[src/rtl/ppu_bg_fetcher.sv]
// Background/window tile fetcher: walks the tile map for the current line, reads
// index + both bit-planes from VRAM and pushes 8 decoded pixels into the BG FIFO.
module ppu_bg_fetcher #(
  parameter int FIFO_DEPTH = 8,
  parameter int PIXEL_W    = 8
) (
  input  logic                            clk,
  input  logic                            reset_n,
  // regs byte lanes: [7:0] LCDC, [15:8] SCX, [23:16] SCY, [31:24] LY, [39:32] WX, [47:40] WY
  input  logic [47:0]                     regs,
  input  logic [1:0]                      mode,
  input  logic                            stall,
  input  logic [7:0]                      pixel_x,
  output logic                            read_req,
  output logic [15:0]                     addr,
  input  logic [7:0]                      rdata,
  output logic                            fifo_write_en,
  output logic [FIFO_DEPTH*PIXEL_W-1:0]   fifo_write_data,
  input  logic                            fifo_empty,
  output logic                            fifo_clear
);

  localparam logic [1:0] MODE_VBLANK = 2'd1;
  localparam logic [1:0] MODE_DRAW   = 2'd3;

  typedef enum logic [2:0] {IDLE, TILE0, TILE1, LO0, LO1, HI0, HI1, PUSH} state_t;

  state_t      state;
  logic [4:0]  fetch_x;
  logic [7:0]  win_line;
  logic        window_active;
  logic [7:0]  lo_byte;

  logic [7:0]  lcdc, scx, scy, ly, wx, wy;
  logic [7:0]  bg_line;
  logic        in_draw;
  logic        window_hit;
  logic        trigger;
  logic        unused_reg_bits;

  assign lcdc = regs[7:0];
  assign scx  = regs[15:8];
  assign scy  = regs[23:16];
  assign ly   = regs[31:24];
  assign wx   = regs[39:32];
  assign wy   = regs[47:40];
  assign unused_reg_bits = ^{lcdc[7], lcdc[2:0], scx[2:0]};

  assign bg_line    = ly + scy;
  assign in_draw    = (mode == MODE_DRAW);
  // 9-bit compare so pixel_x + 7 cannot wrap past WX
  assign window_hit = lcdc[5] && (ly >= wy) && (({1'b0, pixel_x} + 9'd7) >= {1'b0, wx});
  assign trigger    = in_draw && !stall && (state != IDLE) && window_hit && !window_active;

  assign read_req      = in_draw && !stall && (state == TILE0 || state == LO0 || state == HI0);
  assign fifo_write_en = in_draw && !stall && (state == PUSH) && fifo_empty && !trigger;

  // Map base bits {10011, sel} give 0x9800 / 0x9C00; low 10 bits are ty*32 + tx.
  function automatic logic [15:0] map_addr(input logic win, input logic [4:0] fx);
    logic [4:0] tx;
    logic [4:0] ty;
    logic       base_sel;
    if (win) begin
      tx       = fx;
      ty       = win_line[7:3];
      base_sel = lcdc[6];
    end else begin
      tx       = scx[7:3] + fx;
      ty       = bg_line[7:3];
      base_sel = lcdc[3];
    end
    return {5'b10011, base_sel, ty, tx};
  endfunction

  function automatic logic [15:0] data_addr(input logic [7:0] idx, input logic win);
    logic [2:0]  row;
    logic [15:0] base;
    logic [15:0] offset;
    row = win ? win_line[2:0] : bg_line[2:0];
    if (lcdc[4]) begin
      base   = 16'h8000;
      offset = {4'b0000, idx, 4'b0000};
    end else begin
      base   = 16'h9000;
      offset = {{4{idx[7]}}, idx, 4'b0000};
    end
    return base + offset + {12'd0, row, 1'b0};
  endfunction

  function automatic logic [FIFO_DEPTH*PIXEL_W-1:0] decode(input logic [7:0] lo, input logic [7:0] hi);
    logic [FIFO_DEPTH*PIXEL_W-1:0] px;
    px = '0;
    for (int i = 0; i < FIFO_DEPTH; i++) begin
      px[i*PIXEL_W +: 2] = {hi[7-i], lo[7-i]};
    end
    return px;
  endfunction

  always_ff @(posedge clk or negedge reset_n) begin
    if (!reset_n) begin
      state           <= IDLE;
      addr            <= '0;
      fifo_write_data <= '0;
      fifo_clear      <= 1'b0;
      fetch_x         <= '0;
      win_line        <= '0;
      window_active   <= 1'b0;
      lo_byte         <= '0;
    end else begin
      fifo_clear <= 1'b0;
      if (!in_draw) begin
        state <= IDLE;
        if (mode == MODE_VBLANK) begin
          win_line <= '0;
        end else if (state != IDLE && window_active) begin
          win_line <= win_line + 8'd1;
        end
      end else if (!stall) begin
        if (state == IDLE) begin
          state         <= TILE0;
          fetch_x       <= '0;
          window_active <= 1'b0;
          addr          <= map_addr(1'b0, 5'd0);
        end else if (trigger) begin
          // Drop whatever was in flight and restart on the window map
          state         <= TILE0;
          fetch_x       <= '0;
          window_active <= 1'b1;
          fifo_clear    <= 1'b1;
          addr          <= map_addr(1'b1, 5'd0);
        end else begin
          case (state)
            TILE0: state <= TILE1;
            TILE1: begin
              addr  <= data_addr(rdata, window_active);
              state <= LO0;
            end
            LO0:   state <= LO1;
            LO1: begin
              lo_byte <= rdata;
              addr    <= addr + 16'd1;
              state   <= HI0;
            end
            HI0:   state <= HI1;
            HI1: begin
              fifo_write_data <= decode(lo_byte, rdata);
              state           <= PUSH;
            end
            PUSH: begin
              if (fifo_empty) begin
                fetch_x <= fetch_x + 5'd1;
                addr    <= map_addr(window_active, fetch_x + 5'd1);
                state   <= TILE0;
              end
            end
            default: state <= IDLE;
          endcase
        end
      end
    end
  end

endmodule

[config.mk]
export PLATFORM = ihp-sg13g2
export DESIGN_NAME = ppu_bg_fetcher
export DESIGN_NICKNAME = d
export VERILOG_FILES = /design/src/rtl/ppu_bg_fetcher.sv
export SDC_FILE = /design/constraint.sdc
export NUM_CORES = 1
export LEC_CHECK = 0
export BUFFER_PORTS_ARGS = -buffer_cell sg13g2_buf_2
export CORE_UTILIZATION = 47
export CTS_CLUSTER_SIZE = 6
export DETAILED_ROUTE_END_ITERATION = 6
export PLACE_DENSITY = 0.75
export SETUP_SLACK_MARGIN = 0.02
export SKIP_LAST_GASP = 1
export SYNTH_ARGS = -nofsm -noshare
export SYNTH_HDL_FRONTEND = slang
export SYNTH_SLANG_ARGS = --single-unit
[constraint.sdc]
create_clock -name clk -period 2 [get_ports clk]
set_input_delay 0.1 -clock clk [delete_from_list [all_inputs] [get_ports clk]]
set_output_delay 0.1 -clock clk [all_outputs]
set_load 0.01 [all_outputs]
==> flow_metrics.py, run 1 <==
metrics = {
    "outcome": {
        "status": "complete, but fails checks",
        "violations": "max-fanout violations",
    },
    "route": {
        "num_vias": 4377,
        "drtIter0Drc": 332,
        "wl_metal4_um": 713,
        "metal2_length_mm": 9.48,
        "via_per_inst": 6.11,
        "ant_nets": 0,
        "wire_per_inst_um": 26.0,
        "dr.pass1.iters": 5,
        "drt-total-wl_mm": 18.6,
        "drc_errors": 0,
        "dr_wl_metal3_mm": 8.42,
    },
    "setup_path": {
        "worst-r2r-setup-slack_ps": 150,
        "critPathKind": "reg2reg",
        "critPathLaunchType": "flip-flop",
        "arrival_ps": 2050,
        "worst_r2r_endpoint": "addr[12]$_DFFE_PN0P_",
        "timing.rr.start": "state[0]$_DFFE_PN0P_",
        "path_max_fanout": 7,
        "rr_worst_depth": 12,
        "cp-end-kind": "flip-flop",
        "critical_path_required_ps": 2200,
    },
    "sta": {
        "tightest_slew_ps": 392,
        "finalHoldViolations": 0,
        "drv_slew": 0,
        "drv_fanout": 1,
        "fin_crit_sh_pct": 92.4,
        "slew_headroom_pct": 84.4,
        "fmax_mhz": 541,
        "finalSetupViolCount": 0,
        "final.setup_skew_ps": 5.67,
        "tns_ps": 0,
        "min_period_ps": 1850,
        "grt_setup_unrepaired": "no",
    },
    "floorplanning": {
        "die_w_um": 166,
        "die_h_um": 166,
        "die-area_um2": 27500,
        "nWellTaps": 0,
        "num_io_pins": 153,
        "rows": 34,
        "fp.coreArea_um2": 16800,
        "start_util_pct": 48.0,
    },
    "grt": {
        "first_global_vias": 4427,
        "grt_use_total_pct": 9.10,
        "grt_overflow": 0,
        "grt_max_degree": 17,
        "antenna_found_initial": 0,
        "grt_first_pass_wirelength_mm": 29.0,
    },
    "pwr": {
        "p_leak_nw": 504,
        "p_per_area_nw_per_um2": 325,
        "vdd_drop_max_mv": 11.0,
    },
    "cells_and_area": {
        "drive_gt1_share_pct": 18.7,
        "syn2layout_area_growth_pct": 18.5,
        "layoutNonFillerInstCount": 716,
        "final_cell_area_um2": 9550,
        "antenna_cells": 0,
        "nets": 782,
    },
    "clocking": {
        "max-clock-path-buffers": 2,
        "htreeDepth": 4,
        "clkSinkCount": 58,
        "cts-buffers-inserted": 17,
        "cts_tree": "done",
        "clock_latency_ps": 330,
        "clk_pin_slew_ps": 30,
        "ctsRootBufferMaster": "buf_4",
    },
    "synthesis": {
        "yosysSeqAreaShare_pct": 35.3,
        "synth.largest_area_cell": "dfrbpq_1",
        "syn_inst": 584,
        "yosys_warnings": 1,
        "ys_ff_latch": 58,
        "synth.avg_cell_area_um2": 13.8,
        "synth_area_um2": 8060,
        "ys_types": 32,
        "ys_top_cells_by_area": "dfrbpq_1 35%, mux2_1 7.9%, buf_1 6.8%",
        "synth_top_area_share_pct": 35.3,
    },
    "placed_design": {
        "io_buffers": 97,
        "dpl.hpwl_mm": 15.0,
        "place_area_um2": 8920,
        "placedCellCount": 681,
        "gp_congestion": 0.535,
    },
    "worst_hold_path": {
        "min_delay_path_depth": 3,
        "hold_path_end": "state[2]$_DFFE_PN0P_",
        "hold_path_startpoint": "mode[0]",
        "hp-class": "in2reg",
    },
    "run": {
        "maxCapViolations": 0,
    },
}
-- placed cells by master, fill, tap and decap left out, drive strengths merged --
| cell | instances |
|---|---|
| buf | 155 |
| dfrbpq | 58 |
| o21ai | 57 |
| tielo | 48 |
| nand2 | 44 |
| inv | 37 |
| mux2 | 35 |
| nor2 | 31 |
| xnor2 | 27 |
| nor3 | 27 |
| a21oi | 25 |
| nand3 | 21 |
| nor2b | 19 |
| nand2b | 18 |
| a22oi | 17 |
| a221oi | 16 |
| and2 | 16 |
| dlygate4sd3 | 11 |
| xor2 | 9 |
| a21o | 8 |
| or3 | 8 |
| or2 | 6 |
| and4 | 5 |
| nor4 | 5 |
| nand3b | 4 |
| and3 | 4 |
| nand4 | 3 |
| or4 | 2 |
-- cells by family after synthesis --
kind of cell    after synthesis  synth area share [%]
compound gates              123                  15.7
xor+xnor                     36                  6.49
buf+inv                     118                  10.4
flops                        58                  35.3
mux                          35                  7.88
other cells                   1                0.0901
simple gates                213                  24.2
-- worst max path at each step --
| stage | startpoint | end | cells past startpoint |
|---|---|---|---|
| detailed placement | pixel_x[1] | addr[12]$_DFFE_PN0P_ | 12 |
| finish | state[0]$_DFFE_PN0P_ | addr[12]$_DFFE_PN0P_ | 12 |
| global placement | pixel_x[1] | addr[15]$_DFFE_PN0P_ | 12 |
| global route | state[0]$_DFFE_PN0P_ | fifo_write_en | 11 |
| CTS | state[2]$_DFFE_PN0P_ | fifo_write_en | 11 |
| floorplan | addr[1]$_DFFE_PN0P_ | addr[15]$_DFFE_PN0P_ | 11 |
-- routing by layer --
metal | GRT usage [%] | vias up | part of all wire, %
Metal4 | 0 | 0 | 3.8
Metal3 | 14.2 | 143 | 45
Metal1 | - | 2218 | -
Metal2 | 23.3 | 2016 | 51
Metal5 | 0 | - | 0
-- final cells by class --
cell class	instances	area [um^2]
multi-input cells	407	4370
clock buffers	17	392
flip-flops and latches	58	2840
inverters	31	169
repair buffers	149	1390
tie cells	48	348
clock inverters	6	32.7
fillers	935	7230
-- synth_stat cells --
cell type and n:
a21o_1 8, a21oi_1 25, a221oi_1 16, a22oi_1 17
and2_1 16, and3_1 4, and4_1 5, buf_1 76
buf_2 7, buf_4 4, dfrbpq_1 58, inv_1 31
mux2_1 35, nand2_1 44, nand2b_1 18, nand3_1 21
nand3b_1 4, nand4_1 3, nor2_1 29, nor2_2 2
nor2b_1 19, nor3_1 24, nor3_2 3, nor4_1 4
nor4_2 1, o21ai_1 57, or2_1 6, or3_1 8
or4_1 2, tielo 1, xnor2_1 27, xor2_1 9
-- worst max-delay path, cell delays in order (launching register included) --
cell and delay [ps]:
dfrbpq_1 210, nor3_1 90, nor4_1 120, nand3_1 120, or4_1 200, a221oi_1 110, buf_2 120, buf_1 150
buf_2 150, or3_2 160, buf_1 110, nand3_1 80, a22oi_1 100
-- power breakdown --
group / internal [W] / switching (W) / total (W)
combinational: 0.000200 / 0.000244 / 0.000444
sequential: 0.00164 / 0.0000514 / 0.00169
clock: 0.000611 / 0.000359 / 0.000970
-- sequential cells by signal (all words and copies together) (netlist names) --
signal / cells
addr: 16
window_active: 1
fetch_x: 5
lo_byte: 8
fifo_write_data: 16
win_line: 8
fifo_clear: 1
state: 3
-- what timing repair did --
item                                    4_1_cts  5_1_grt
hold endpoints to repair                     21        0
hold buffers                                 11        0
endpoints found under the setup margin        1       23
resized for setup                             1        9
setup buffers                                 1        0
-- stage by stage --
step	hold slack, ps	power (W)	setup WS [ps]	utilization, %
6_report	10.2	0.00311	152	56.9
5_1_grt	7.01	0.00323	22.4	56.9
4_1_cts	7.68	0.00311	46.9	56.8
3_5_place_dp	280	0.00213	130	53.1
3_3_place_gp	271	0.00212	164	53.1
2_1_floorplan	197	0.00196	387	-
Power figures use the tool's default switching activity.
==> inputs of run 2 (changes only) <==
==> constraint.sdc (replaced) <==
create_clock -name clk -period 2 [get_ports clk]
set_input_delay 0.1 -clock clk [delete_from_list [all_inputs] [get_ports clk]]
set_output_delay 0.1 -clock clk [all_outputs]
set_load 0.005 [all_outputs]
==> flow_metrics.py, run 2 (synthesized netlist as in run 1, its figures left out) <==
metrics = {
    "sta": {
        "tns_ps": 0,
        "drv_fanout": 1,
        "finalHoldWorstSlack_ps": 9.72,
        "drv_slew": 0,
        "slew_headroom_pct": 84.5,
        "tightest_slew_ps": 389,
        "min_period_ps": 1850,
        "fmax_mhz": 540,
        "final.setup_skew_ps": 6.12,
        "fin_crit_sh_pct": 92.6,
        "finalHoldViolations": 0,
        "grt_setup_unrepaired": "no",
        "finalSetupViolCount": 0,
    },
    "run": {
        "maxCapViolations": 0,
    },
    "pwr": {
        "p_leak_nw": 504,
        "p_per_area_nw_per_um2": 323,
        "vdd_drop_max_mv": 13.4,
        "power_w": 0.00308,
    },
    "route": {
        "metal2_length_mm": 9.44,
        "drc_errors": 0,
        "drt-total-wl_mm": 18.6,
        "ant_nets": 0,
        "wl_metal4_um": 748,
        "num_vias": 4397,
        "via_per_inst": 6.14,
        "dr.pass1.iters": 5,
        "drtIter0Drc": 343,
        "wire_per_inst_um": 26.0,
        "dr_wl_metal3_mm": 8.44,
    },
    "setup_path": {
        "critPathKind": "reg2reg",
        "cp-end-kind": "flip-flop",
        "critPathSlowestCell": "dfrbpq_1",
        "critical_path_required_ps": 2200,
        "crit_path_cell_trace": "nor3_1 -> nor4_1 -> nand3_1 -> or4_1 -> a221oi_1 -> buf_2 -> buf_1 -> buf_2 -> or3_2 -> buf_1 -> nand3_1 -> a22oi_1",
        "cp-startpoint": "state[0]$_DFFE_PN0P_",
        "cp_top_family": "simple AND/OR/NAND/NOR gates",
        "arrival_ps": 2050,
        "worst-path-buf-inv": 4,
        "cp_slowest_stage_delay_ps": 220,
        "path_max_fanout": 7,
        "timing.rr.start": "state[0]$_DFFE_PN0P_",
        "critPathLaunchType": "flip-flop",
    },
    "floorplanning": {
        "die-area_um2": 27500,
        "start_util_pct": 48.0,
        "nWellTaps": 0,
        "num_io_pins": 153,
        "die_h_um": 166,
        "fp.coreArea_um2": 16800,
        "die_w_um": 166,
        "rows": 34,
    },
    "cells_and_area": {
        "antenna_cells": 0,
        "final_cell_mix": "103 x buf_2, 57 x o21ai_1, 57 x dfrbpq_1",
        "nets": 782,
        "drive_gt1_share_pct": 18.6,
        "reg_top3": "addr x16, fifo_write_data x16",
        "multiInputGateArea_um2": 4370,
        "syn2layout_area_growth_pct": 18.5,
        "final_common_cell": "buf_2",
        "seqCellArea_um2": 2840,
        "nFillCells": 935,
        "layoutNonFillerInstCount": 716,
    },
    "clocking": {
        "htreeDepth": 4,
        "clock_latency_ps": 330,
        "max-clock-path-buffers": 2,
        "clk_pin_slew_ps": 30,
        "cts_tree": "done",
        "clkSinkCount": 58,
        "ctsRootBufferMaster": "buf_4",
        "cts-buffers-inserted": 17,
    },
    "outcome": {
        "status": "complete, but fails checks",
        "violations": "max-fanout violations",
    },
    "grt": {
        "first_global_vias": 4427,
        "grt_first_pass_wirelength_mm": 29.0,
        "grt_use_total_pct": 9.10,
        "antenna_found_initial": 0,
        "grt_max_degree": 17,
        "grt_overflow": 0,
    },
    "placed_design": {
        "dpl.hpwl_mm": 15.0,
        "gp_congestion": 0.535,
        "placedCellCount": 681,
        "io_buffers": 97,
    },
    "worst_hold_path": {
        "hp-class": "in2reg",
        "hold_path_startpoint": "mode[0]",
    },
}
run 2: cell count changes in the layout (fill, tap and decap cells not counted):
cell and delta:
buf_1 +1, buf_2 -1
run 2: where the power goes:
| group | internal [W] | switching [W] |
|---|---|---|
| Combinational | 0.000200 | 0.000225 |
| Sequential | 0.00164 | 0.0000515 |
| Clock | 0.000611 | 0.000357 |
| Total | 0.00245 | 0.000633 |
run 2: worst reg2reg max path: cells and delay by family (launching register included):
| family | cells | stage delay, ps |
|---|---|---|
| simple gates | 6 | 770 |
| buf+inv | 4 | 530 |
| flops | 1 | 220 |
| compound gates | 2 | 210 |
run 2: final timing paths:
| kind | to | slack (ps) | cells after the start |
|---|---|---|---|
| worst min register to register | fifo_write_data[1]$_DFFE_PN0P_ | 290 | 2 |
| worst max-delay path | addr[12]$_DFFE_PN0P_ | 150 | 12 |
| worst min-delay path | state[2]$_DFFE_PN0P_ | 10 | 3 |
| min in group asynchronous | addr[4]$_DFFE_PN0P_ | 360 | 2 |
| max in group asynchronous | fifo_write_data[33]$_DFFE_PN0P_ | 1100 | 4 |
| worst max register to register | addr[12]$_DFFE_PN0P_ | 150 | 12 |
run 2: metrics by stage:
step           area (um^2)  setup slack (ps)  utilization (%)
2_1_floorplan         8400               411                -
3_3_place_gp          8920               164             53.1
3_5_place_dp          8920               130             53.1
4_1_cts               9530              49.4             56.8
5_1_grt               9550              20.8             56.9
6_report              9550               148             56.9
run 2: routing by layer:
metal	GRT usage (%)	part of all wire [%]	up-vias
Metal1	-	-	2218
Metal2	23.3	51	2027
Metal3	14.2	45	150
Metal4	0	4.0	2
Metal5	0	0.064	-
run 2: cell type report:
cell class	count	share of cell area [%]
Clock inverter	6	0.342
Multi-Input combinational cell	407	45.8
Timing Repair Buffer	149	14.6
Sequential cell	58	29.8
Clock buffer	17	4.10
Inverter	31	1.77
Tie cell	48	3.65
run 2: repair_timing:
item	CTS	global route
resized for setup	1	8
endpoints found under the setup margin	1	23
setup buffers	1	0
hold buffers	11	0
endpoints found under the hold margin	21	0
==> inputs of run 3 (changes only) <==
--- a/config.mk
+++ b/config.mk
@@ -7,6 +7,7 @@
 export LEC_CHECK = 0
 export BUFFER_PORTS_ARGS = -buffer_cell sg13g2_buf_2
 export CORE_UTILIZATION = 47
+export CTS_BUF_LIST = sg13g2_buf_16
 export CTS_CLUSTER_SIZE = 6
 export DETAILED_ROUTE_END_ITERATION = 6
 export PLACE_DENSITY = 0.75
==> flow_metrics.py, run 3 (synthesized netlist as in run 1, its figures left out) <==
metrics = {
    "setup_path": {
        "crit_path_cell_trace": "nor3_1 -> nor4_1 -> nand3_1 -> or4_1 -> a221oi_1 -> buf_2 -> buf_1 -> or4_1 -> buf_4 -> mux2_1",
        "worst_r2r_endpoint": "fifo_write_data[8]$_DFFE_PN0P_",
        "critPathKind": "reg2reg",
        "rr_worst_depth": 10,
        "cp_slowest_stage_delay_ps": 240,
        "worst-r2r-setup-slack_ps": 150,
        "cpMostUsedCell": "or4_1",
        "arrival_ps": 1940,
        "critical_path_required_ps": 2090,
        "cp-startpoint": "state[2]$_DFFE_PN0P_",
        "cp-end-kind": "flip-flop",
        "critPathSlowestCell": "or4_1",
        "critPathLaunchType": "flip-flop",
        "timing.rr.start": "state[2]$_DFFE_PN0P_",
        "path_max_fanout": 8,
    },
    "route": {
        "dr_wl_metal3_mm": 8.40,
        "drc_errors": 0,
        "via_per_inst": 6.12,
        "top_layer_used": "Metal5",
        "drtIter0Drc": 257,
        "drt-total-wl_mm": 18.5,
        "ant_nets": 0,
        "wl_metal4_um": 869,
        "wire_per_inst_um": 26.2,
        "num_vias": 4327,
        "metal2_length_mm": 9.25,
        "dr.pass1.iters": 7,
    },
    "cells_and_area": {
        "layoutNonFillerInstCount": 707,
        "drive_gt1_share_pct": 17.8,
        "nets": 773,
        "antenna_cells": 0,
        "syn2layout_area_growth_pct": 20.9,
        "reg_top3": "addr x16, fifo_write_data x16",
        "final_cell_mix": "101 x buf_2, 58 x dfrbpq_1, 57 x o21ai_1",
        "final_common_cell": "buf_2",
    },
    "outcome": {
        "status": "complete, but fails checks",
        "violations": "max-fanout violations",
    },
    "sta": {
        "tns_ps": 0,
        "fin_ws_ps": 150,
        "slew_headroom_pct": 84.7,
        "fin_crit_sh_pct": 92.5,
        "finalHoldWorstSlack_ps": 103,
        "tightest_slew_ps": 384,
        "finalSetupViolCount": 0,
        "drv_fanout": 1,
        "grt_setup_unrepaired": "no",
        "min_period_ps": 1850,
        "finalHoldViolations": 0,
        "final.setup_skew_ps": 9.62,
        "fmax_mhz": 540,
        "drv_slew": 0,
    },
    "pwr": {
        "vdd_drop_max_mv": 7.17,
        "p_leak_nw": 500,
        "p_per_area_nw_per_um2": 389,
    },
    "worst_hold_path": {
        "hold_path_end": "fifo_write_data[1]$_DFFE_PN0P_",
        "hp-class": "in2reg",
        "hold_path_startpoint": "rdata[7]",
        "min_delay_path_depth": 3,
    },
    "placed_design": {
        "io_buffers": 97,
        "placedCellCount": 681,
        "gp_congestion": 0.535,
        "dpl.hpwl_mm": 15.0,
        "place_ws_ps": 130,
    },
    "grt": {
        "grt_max_degree": 17,
        "first_global_vias": 4378,
        "antenna_found_initial": 0,
        "grt_use_total_pct": 9.03,
        "grt_first_pass_wirelength_mm": 28.8,
        "grt_overflow": 0,
    },
    "clocking": {
        "max-clock-path-buffers": 2,
        "cts-buffers-inserted": 17,
        "clkSinkCount": 58,
        "clk_pin_slew_ps": 20,
        "cts_hold_buffers": 0,
        "clock_latency_ps": 210,
        "cts_tree": "done",
        "ctsRootBufferMaster": "buf_16",
        "htreeDepth": 4,
    },
    "floorplanning": {
        "die_h_um": 166,
        "num_io_pins": 153,
        "die-area_um2": 27500,
        "rows": 34,
        "nWellTaps": 0,
        "start_util_pct": 48.0,
        "fp.coreArea_um2": 16800,
        "die_w_um": 166,
    },
    "run": {
        "maxCapViolations": 0,
    },
}
-- run 3: cell count changes in the layout (fill, tap and decap cells not counted), moves of 2 or more --
cell | before | now
buf_2 | 103 | 101
buf_16 | 0 | 17
dlygate4sd3_1 | 11 | 0
buf_4 | 4 | 2
buf_1 | 32 | 37
buf_8 | 16 | 0
-- run 3: power breakdown --
| group | switching [W] | internal [W] |
|---|---|---|
| combinational | 0.000223 | 0.000188 |
| sequential | 0.0000509 | 0.00164 |
| clock | 0.000448 | 0.00123 |
-- run 3: timing repair --
item | in CTS | in global routing
endpoints found under the setup margin | 0 | 1
setup buffers | 0 | 3
gates resized for setup | 0 | 1
-- run 3: final cells by class --
cell class	instances	area [um^2]
fillers	911	7040
multi-input cells	407	4370
flip-flops and latches	58	2840
repair buffers	140	1210
clock buffers	17	771
tie cells	48	348
inverters	31	169
clock inverters	6	32.7
-- run 3: routing by layer --
| layer | vias up | track usage, % |
|---|---|---|
| Metal4 | 4 | 0.0986 |
| Metal2 | 1964 | 23.0 |
| Metal3 | 151 | 14.1 |
| Metal5 | - | 0 |
| Metal1 | 2208 | - |
-- run 3: worst max-delay path: cells and delay by family, from the launching register on --
family / cells / cell delay, ps
buffers and inverters: 3 / 460
and+or+nand+nor: 5 / 760
DFF: 1 / 220
muxes: 1 / 170
AOI/OAI and AO/OA: 1 / 120
-- run 3: worst max-delay path by stage --
stage | end | slack [ps]
after CTS | fifo_write_en | 50
after global routing | fifo_write_data[8]$_DFFE_PN0P_ | 10
final | fifo_write_data[8]$_DFFE_PN0P_ | 150
after global placement | addr[15]$_DFFE_PN0P_ | 160
after floorplan | addr[15]$_DFFE_PN0P_ | 410
after detailed placement | addr[12]$_DFFE_PN0P_ | 130
-- run 3: metrics by stage --
step                      power (W)  util [%]  instance area [um^2]
after global routing        0.00392      58.1                  9740
after floorplan             0.00194         -                  8400
after detailed placement    0.00211      53.1                  8920
after global placement      0.00210      53.1                  8920
after CTS                   0.00380      57.9                  9720
final                       0.00379      58.1                  9740
